### config.mk
export PLATFORM = asap7
export DESIGN_NAME = event_deserializer
export DESIGN_NICKNAME = d
export VERILOG_FILES = /design/src/rtl/event_deserializer.sv
export SDC_FILE = /design/constraint.sdc
export NUM_CORES = 1
export LEC_CHECK = 0
export BUFFER_PORTS_ARGS = -buffer_cell BUFx2_ASAP7_75t_R
export CELL_PAD_IN_SITES_DETAIL_PLACEMENT = 1
export CELL_PAD_IN_SITES_GLOBAL_PLACEMENT = 2
export CORE_ASPECT_RATIO = 1.75
export CORE_UTILIZATION = 36
export CORNER = WC
export DETAILED_ROUTE_END_ITERATION = 7
export PLACE_DENSITY_LB_ADDON = 0.1
export SLEW_MARGIN = 40
export SYNTH_ARGS = -nofsm -noshare
export SYNTH_HDL_FRONTEND = slang
export SYNTH_SLANG_ARGS = --single-unit
### constraint.sdc
# times in ps, capacitances in fF
create_clock -name clk -period 380 [get_ports clk]
set_input_delay 38 -clock clk [delete_from_list [all_inputs] [get_ports clk]]
set_output_delay 38 -clock clk [all_outputs]
set_load 3 [all_outputs]
### src/rtl/event_deserializer.sv
// Receive-side event deserializer: parses length-prefixed frames from a byte stream,
// buffers the samples and replays each event as one burst. Define EVENT_DESER_CHECKSUM_EN for trailing XOR check.
module event_deserializer #(
  parameter int MAX_SAMPLES = 8,
  parameter int TIMEOUT     = 64,
  parameter int CNT_W       = 16
) (
  input  logic             clk,
  input  logic             rst,
  input  logic [7:0]       din,
  input  logic             din_valid,
  output logic [7:0]       dout,
  output logic             dout_valid,
  output logic             dout_first,
  output logic             dout_last,
  output logic             frame_err,
  output logic             overflow,
  output logic [CNT_W-1:0] frame_cnt
);

  localparam int PTR_W = (MAX_SAMPLES > 1) ? $clog2(MAX_SAMPLES) : 1;
  localparam int GAP_W = $clog2(TIMEOUT + 1);

`ifdef EVENT_DESER_CHECKSUM_EN
  typedef enum logic [1:0] {IDLE, DATA, OUT, CHK} state_t;
`else
  typedef enum logic [1:0] {IDLE, DATA, OUT} state_t;
`endif

  state_t           state;
  logic [PTR_W-1:0] idx;
  logic [PTR_W-1:0] rd_idx;
  logic [PTR_W-1:0] last_idx;
  logic [GAP_W-1:0] gap_cnt;
  logic [7:0]       sample_buf [MAX_SAMPLES];
`ifdef EVENT_DESER_CHECKSUM_EN
  logic [7:0]       csum;
`endif

  // NOTE: the sample buffer has no reset; replay only ever reads indices written by the current frame.
  always_ff @(posedge clk) begin
    if (state == DATA && din_valid)
      sample_buf[idx] <= din;
  end

  // NOTE: all state uses non-blocking assignments so every register samples pre-edge values.
  always_ff @(posedge clk) begin
    if (rst) begin
      state      <= IDLE;
      idx        <= '0;
      rd_idx     <= '0;
      last_idx   <= '0;
      gap_cnt    <= '0;
      dout       <= '0;
      dout_valid <= 1'b0;
      dout_first <= 1'b0;
      dout_last  <= 1'b0;
      frame_err  <= 1'b0;
      overflow   <= 1'b0;
      frame_cnt  <= '0;
`ifdef EVENT_DESER_CHECKSUM_EN
      csum       <= '0;
`endif
    end else begin
      // Strobes default low; each state raises only the ones it owns.
      dout_valid <= 1'b0;
      dout_first <= 1'b0;
      dout_last  <= 1'b0;
      frame_err  <= 1'b0;
      overflow   <= 1'b0;

      case (state)
        IDLE: begin
          if (din_valid) begin
            if (din != 8'd0 && din <= 8'(MAX_SAMPLES)) begin
              last_idx <= PTR_W'(din - 8'd1);
              idx      <= '0;
              gap_cnt  <= '0;
`ifdef EVENT_DESER_CHECKSUM_EN
              csum     <= din;
`endif
              state    <= DATA;
            end else begin
              frame_err <= 1'b1;
            end
          end
        end

        DATA: begin
          if (din_valid) begin
            gap_cnt <= '0;
`ifdef EVENT_DESER_CHECKSUM_EN
            csum    <= csum ^ din;
`endif
            if (idx == last_idx) begin
              rd_idx <= '0;
`ifdef EVENT_DESER_CHECKSUM_EN
              state  <= CHK;
`else
              state  <= OUT;
`endif
            end else begin
              idx <= idx + 1'b1;
            end
          end else if (gap_cnt == GAP_W'(TIMEOUT - 1)) begin
            frame_err <= 1'b1;
            state     <= IDLE;
          end else begin
            gap_cnt <= gap_cnt + 1'b1;
          end
        end

`ifdef EVENT_DESER_CHECKSUM_EN
        CHK: begin
          if (din_valid) begin
            if (din == csum) begin
              state <= OUT;
            end else begin
              frame_err <= 1'b1;
              state     <= IDLE;
            end
          end else if (gap_cnt == GAP_W'(TIMEOUT - 1)) begin
            frame_err <= 1'b1;
            state     <= IDLE;
          end else begin
            gap_cnt <= gap_cnt + 1'b1;
          end
        end
`endif

        OUT: begin
          dout       <= sample_buf[rd_idx];
          dout_valid <= 1'b1;
          dout_first <= (rd_idx == '0);
          dout_last  <= (rd_idx == last_idx);
          overflow   <= din_valid;
          // Leaving on the last beat lets a length byte in the following cycle be accepted.
          if (rd_idx == last_idx) begin
            frame_cnt <= frame_cnt + 1'b1;
            state     <= IDLE;
          end else begin
            rd_idx <= rd_idx + 1'b1;
          end
        end

        default: state <= IDLE;
      endcase
    end
  end

endmodule
After elaboration in Yosys (flattened, before gate mapping)
Memories as Yosys holds them, arrays and structs flattened. A register that Yosys moved wholly into a read port is not among the register bits.
Cells that the tools add are included.
{"block": "totals", "register_bits": 39, "word_cells": 77, "mem_count": 1, "latch_bits": 0, "out_inout_bits": 29, "romBits": 0, "ramBits": 64, "input_bits": 11}
{"block": "op_classes", "reduce_logical": 14, "shift": 0, "n_div": 0, "muxes": 29, "eq_ne": 15, "n_lt_le_gt_ge": 1, "n_mul": 0, "bitwise_logic": 1, "n_addsub": 5}
{"name": "sample_buf", "depth": 8, "word_bits": 8, "read_ports": 1, "rd_clocked_by_memory_dff": 1, "wr": 1, "line_no": "35", "source": "logic [7:0] sample_buf [MAX_SAMPLES];"}
{"op": "2-to-1 mux 7 bit", "n": 4}
{"op": "2-to-1 mux 3 bit", "n": 7}
{"op": "adder 16 x 1 -> 16 bit, second input constant", "n": 1}
{"op": "case mux 7 bit (2 select lines)", "n": 1}
{"op": "2-to-1 mux 2 bit", "n": 6}
{"op": "inequality test 2 bit, second input constant", "n": 6}
{"op": "case mux 3 bit (2 select lines)", "n": 2}
{"op": "AND reduction 5 bit", "n": 2}
{"op": "less-or-equal comparator 8 x 4 -> 1 bit, second input constant", "n": 1}
{"op": "AND reduction 4 bit", "n": 2}
{"op": "nonzero test 8 bit", "n": 1}
{"op": "adder 7 x 1 -> 7 bit, second input constant", "n": 1}
{"op": "== test 7 x 6 -> 1 bit, second input constant", "n": 1}
{"op": "2-to-1 mux 1 bit", "n": 7}
{"op": "adder 3 x 1 -> 3 bit, second input constant", "n": 2}
{"op": "== test 3 bit", "n": 2}
{"op": "inequality test 3 x 2 -> 1 bit, second input constant", "n": 2}
{"op": "case mux 2 bit (3 select lines)", "n": 1}
{"op": "nonzero test 2 bit", "n": 2}
{"op": "zero test 3 bit", "n": 1}
{"op": "inequality test 3 bit, second input constant", "n": 1}
{"op": "AND reduction 3 bit", "n": 1}
{"op": "subtractor 3 x 1 -> 3 bit, second input constant", "n": 1}
{"op": "== test 2 x 1 -> 1 bit, second input constant", "n": 1}
{"op": "other kinds (8)", "n": 9}

Depth between registers and ports, before layout
{"block": "logic_depth", "depth_word": 5, "mapped_depth": 8, "depth_no_buf": 5}

Worst setup path after synthesis
No wires, ideal clock.
{"block": "synth_path", "path_type": "reg-to-reg", "start": "reg rd_idx[1]", "end": "reg frame_cnt[2]", "path_stages_with_launch": 8, "required_ps": 351.9, "setup_time_ps": 28.1, "t_arrival_ps": 413.0, "period_less_slack_ps": 441.1, "n_path_buf": 2, "path_slack_ps": -61.1, "path_cell_list": "DFFHQNx1 -> BUFx6f -> XOR2x2 -> OR5x1 -> BUFx6f -> OR3x1 -> XNOR2x2 -> AND2x2"}
{"block": "synth_between", "elab_chain_len": 2}
{"element": "from (decl)", "line_no": "32", "source": "logic [PTR_W-1:0] rd_idx;"}
{"element": "from (signal assigned)", "line_no": "142", "source": "rd_idx <= rd_idx + 1'b1;"}
{"element": "== test 3 bit", "line_no": "138", "source": "if (rd_idx == last_idx) begin"}
{"element": "AND reduction 2 bit (no source line)"}
{"element": "to (signal assigned)", "line_no": "139", "source": "frame_cnt <= frame_cnt + 1'b1;"}
{"element": "to (decl)", "line_no": "18", "source": "output logic [CNT_W-1:0] frame_cnt"}
No other way between the ends.
A chain may end at the register's enable or synchronous reset.

Final worst setup path
{"block": "layout_path", "start": "reg rd_idx[1]", "end": "reg frame_cnt[14]"}
The elaborated chain is that of the path after synthesis.

==> impl_results.md <==
* Status: finished with violations
* Failing checks: setup timing
* Slowest-stage cell, CP: DFFHQNx3
* IO Count at 40
* Num Clock Sinks at 111
* Layout Utilization at 42.7%
* Grt total ovfl at 0
* Worst Path Buf+Inv at 1
* CTS tree: done
* Top delay family on crit path: simple AND/OR/NAND/NOR gates
* RSZ-0062 raised after global routing: true
* Detail Route Antenna Nets at 0
* Iter 0 DRT Violations at 96
* PwrDens at 5200 nW/um^2
* Port Buffers at 39
* Hold Vio Cnt, Final at 0
* Total Power at 483 uW
* Placeable core area at 217 sq um
* CP Capture Type: register
* Crit-path cells: XOR2x2 -> OR5x1 -> BUFx6f -> OR5x1 -> XNOR2x2 -> AND2x2
* Hold slack final at 6.43 ps
* Post-synthesis sequential area ratio at 40.5%
* GRT Util Overall at 7.73%
* Largest net degree at the start of global routing at 30
* Final setup margin at -63.5 ps
* Yosys Warn Count at 1
* Skew-Pair Late Insertion Delay at 101 ps
* GPL Wtd Cong at 0.549
* Yosys cell types at 28
* Vias post-DR at 5341
* H-Tree Level Count at 3
* Post-synth top area share at 40.5%
* Crit path time final at 443 ps
* Area leader, netlist: DFFHQNx1
* Drt pass-1 iters at 3
* Pleak at 1340 nW
* Achievable frequency at 2250 MHz
* Most numerous cell on the critical path: OR5x1
* Final Slew Violations at 0
* Synth Register Bits at 111
* Final net count at 728
* HPWL Detailed at 1350 um
* Crit path launch: rd_idx[1]
* Setup violators final at 25
* Drt drc at 0
* Global-route wire length before repair at 2760 um
* Vias/cell at 6.17
* Vias in the first global route at 5292
* Most frequent cells after synthesis: DFFHQNx1, NAND2x1, INVx1
* Max cap viols at 0
* Main synth FF type: DFFHQNx1
* Cell count after synthesis at 646
* Post-Layout Cell Count at 866
* CP Launch Type: register
* Hold WC Path Type: in2reg
* Synth top area cells: DFFHQNx1, NAND2x1, OA21x2
* Setup_tns at -999 ps
* Worst min-delay path startpoint: rst
* Post-synth ARST share at 0%
* Worst r2r src: rd_idx[1]
* ANT cells at 0
* Die Ht at 21.7 um
* Worst path required time at 462 ps
* Worst EP arrival at 525 ps
* Mapped Area at 79.8 sq um
* Die X-Extent at 13.3 um
* Clock Tree Root: BUFx4
* Post-synth net total at 657
* VDD IR max at 2.93 mV
* Final Cycle Share at 117%
* Rows at 72
* Full die area at 288 sq um
* Final Skew at 6.80 ps
* Rel. slew slack at 64.8%
* Initial Util at 36.7%
* Slew @ Worst Pin at 113 ps
* Share of cells above drive strength 1 at 41.4%
* DR WL/cell at 2.05 um
* Mapped Avg Cell Area at 0.124 sq um
* Area delta synth->final at 16.2%
* CTS max path bufs at 2
* Top-count cell post-synth: DFFHQNx1
* Critical path type: reg2reg
* CTS Buf Count at 9
* CTS clk-pin slew, worst paths at 45 ps
* Placed insts at 839
* Routed WL at 1780 um
* Critical Path Max Stage Delay at 115 ps
* CP max FO at 13
-- cell usage in the layout, fill, tap and decap left out, drive strengths merged, types with 6 or more instances in the layout --
cell,Yosys,routed
AND2,25,25
AND3,11,11
AO21,30,30
BUF,66,142
DFFHQN,111,111
INV,82,82
NAND2,93,93
NOR2,17,17
OA21,54,54
OA211,47,47
OAI21,6,6
OR2,7,7
OR3,43,43
OR4,11,11
XNOR2,12,12
XOR2,7,7
-- metal layers --
layer / vias to the layer above / wire, um / track usage, %
M6: 0 / 0 / 0
M5: 0 / 33 / 2.14
M1: 2241 / - / -
M7: - / 0 / 0
M2: 2952 / 668 / 14.8
M4: 27 / 49 / 1.51
M3: 121 / 1030 / 18.5
-- final timing paths --
kind / endpoint / slack (ps) / cells past startpoint
min reg2reg: gap_cnt[6] / 87 / 1
max: frame_cnt[14] / -63 / 6
max reg2reg: frame_cnt[14] / -63 / 6
min: rd_idx[1] / 6 / 3
-- registers in the layout, indices dropped and copies added (netlist names) --
name and count:
overflow 1, idx 3, gap_cnt 7, frame_err 1, frame_cnt 16, state 2, dout_last 1, dout_first 1
rd_idx 3, dout 8, sample_buf 64, last_idx 3, dout_valid 1
-- tightest hold or removal path: cells and delay by family --
family          cells  cell delay, ps
buf+inv             2              73
compound gates      1              23
-- layout make-up --
class	instances	area, sq um
fill	1422	125
sequential	111	32.4
inverter	82	3.63
multi-input combinational	387	39.5
clock buffer	16	2.10
timing repair buffer	126	10.9
tap	144	4.20
-- through the flow --
step	setup WS, ps	area, sq um
final	-63.5	92.8
after global routing	-70.5	92.8
after CTS	-64.1	91.5
after detailed placement	-63.2	88.7
after global placement	-61.9	88.7
after floorplan	-55.1	81.1
-- power by group --
part / total, mW / internal, mW / switching [mW] / leakage (nW)
Combinational: 0.0341 / 0.0188 / 0.0144 / 979
Sequential: 0.281 / 0.277 / 0.00351 / 326
Clock: 0.168 / 0.0796 / 0.0880 / 37.5
-- repair_timing --
item / in CTS / in global routing
hold buffers: 0 / 1
endpoints found under the hold margin: 0 / 1
endpoints found under the setup margin: 34 / 84
pin swaps: 1 / 3
setup buffers: 3 / 7
cloned: 0 / 0
resized for setup: 11 / 13
-- cells by family (layout without fill, tap and decap cells) --
logic type | count (synthesis) | count (layout) | share of synthesized area, %
xor gates and xnor gates | 19 | 19 | 3.83
buffers and inverters | 148 | 224 | 10.7
AOI/OAI and AO/OA | 151 | 151 | 20.5
and+or+nand+nor | 217 | 217 | 24.4
DFF | 111 | 111 | 40.5
No activity file was read; power rests on OpenSTA's default activity.
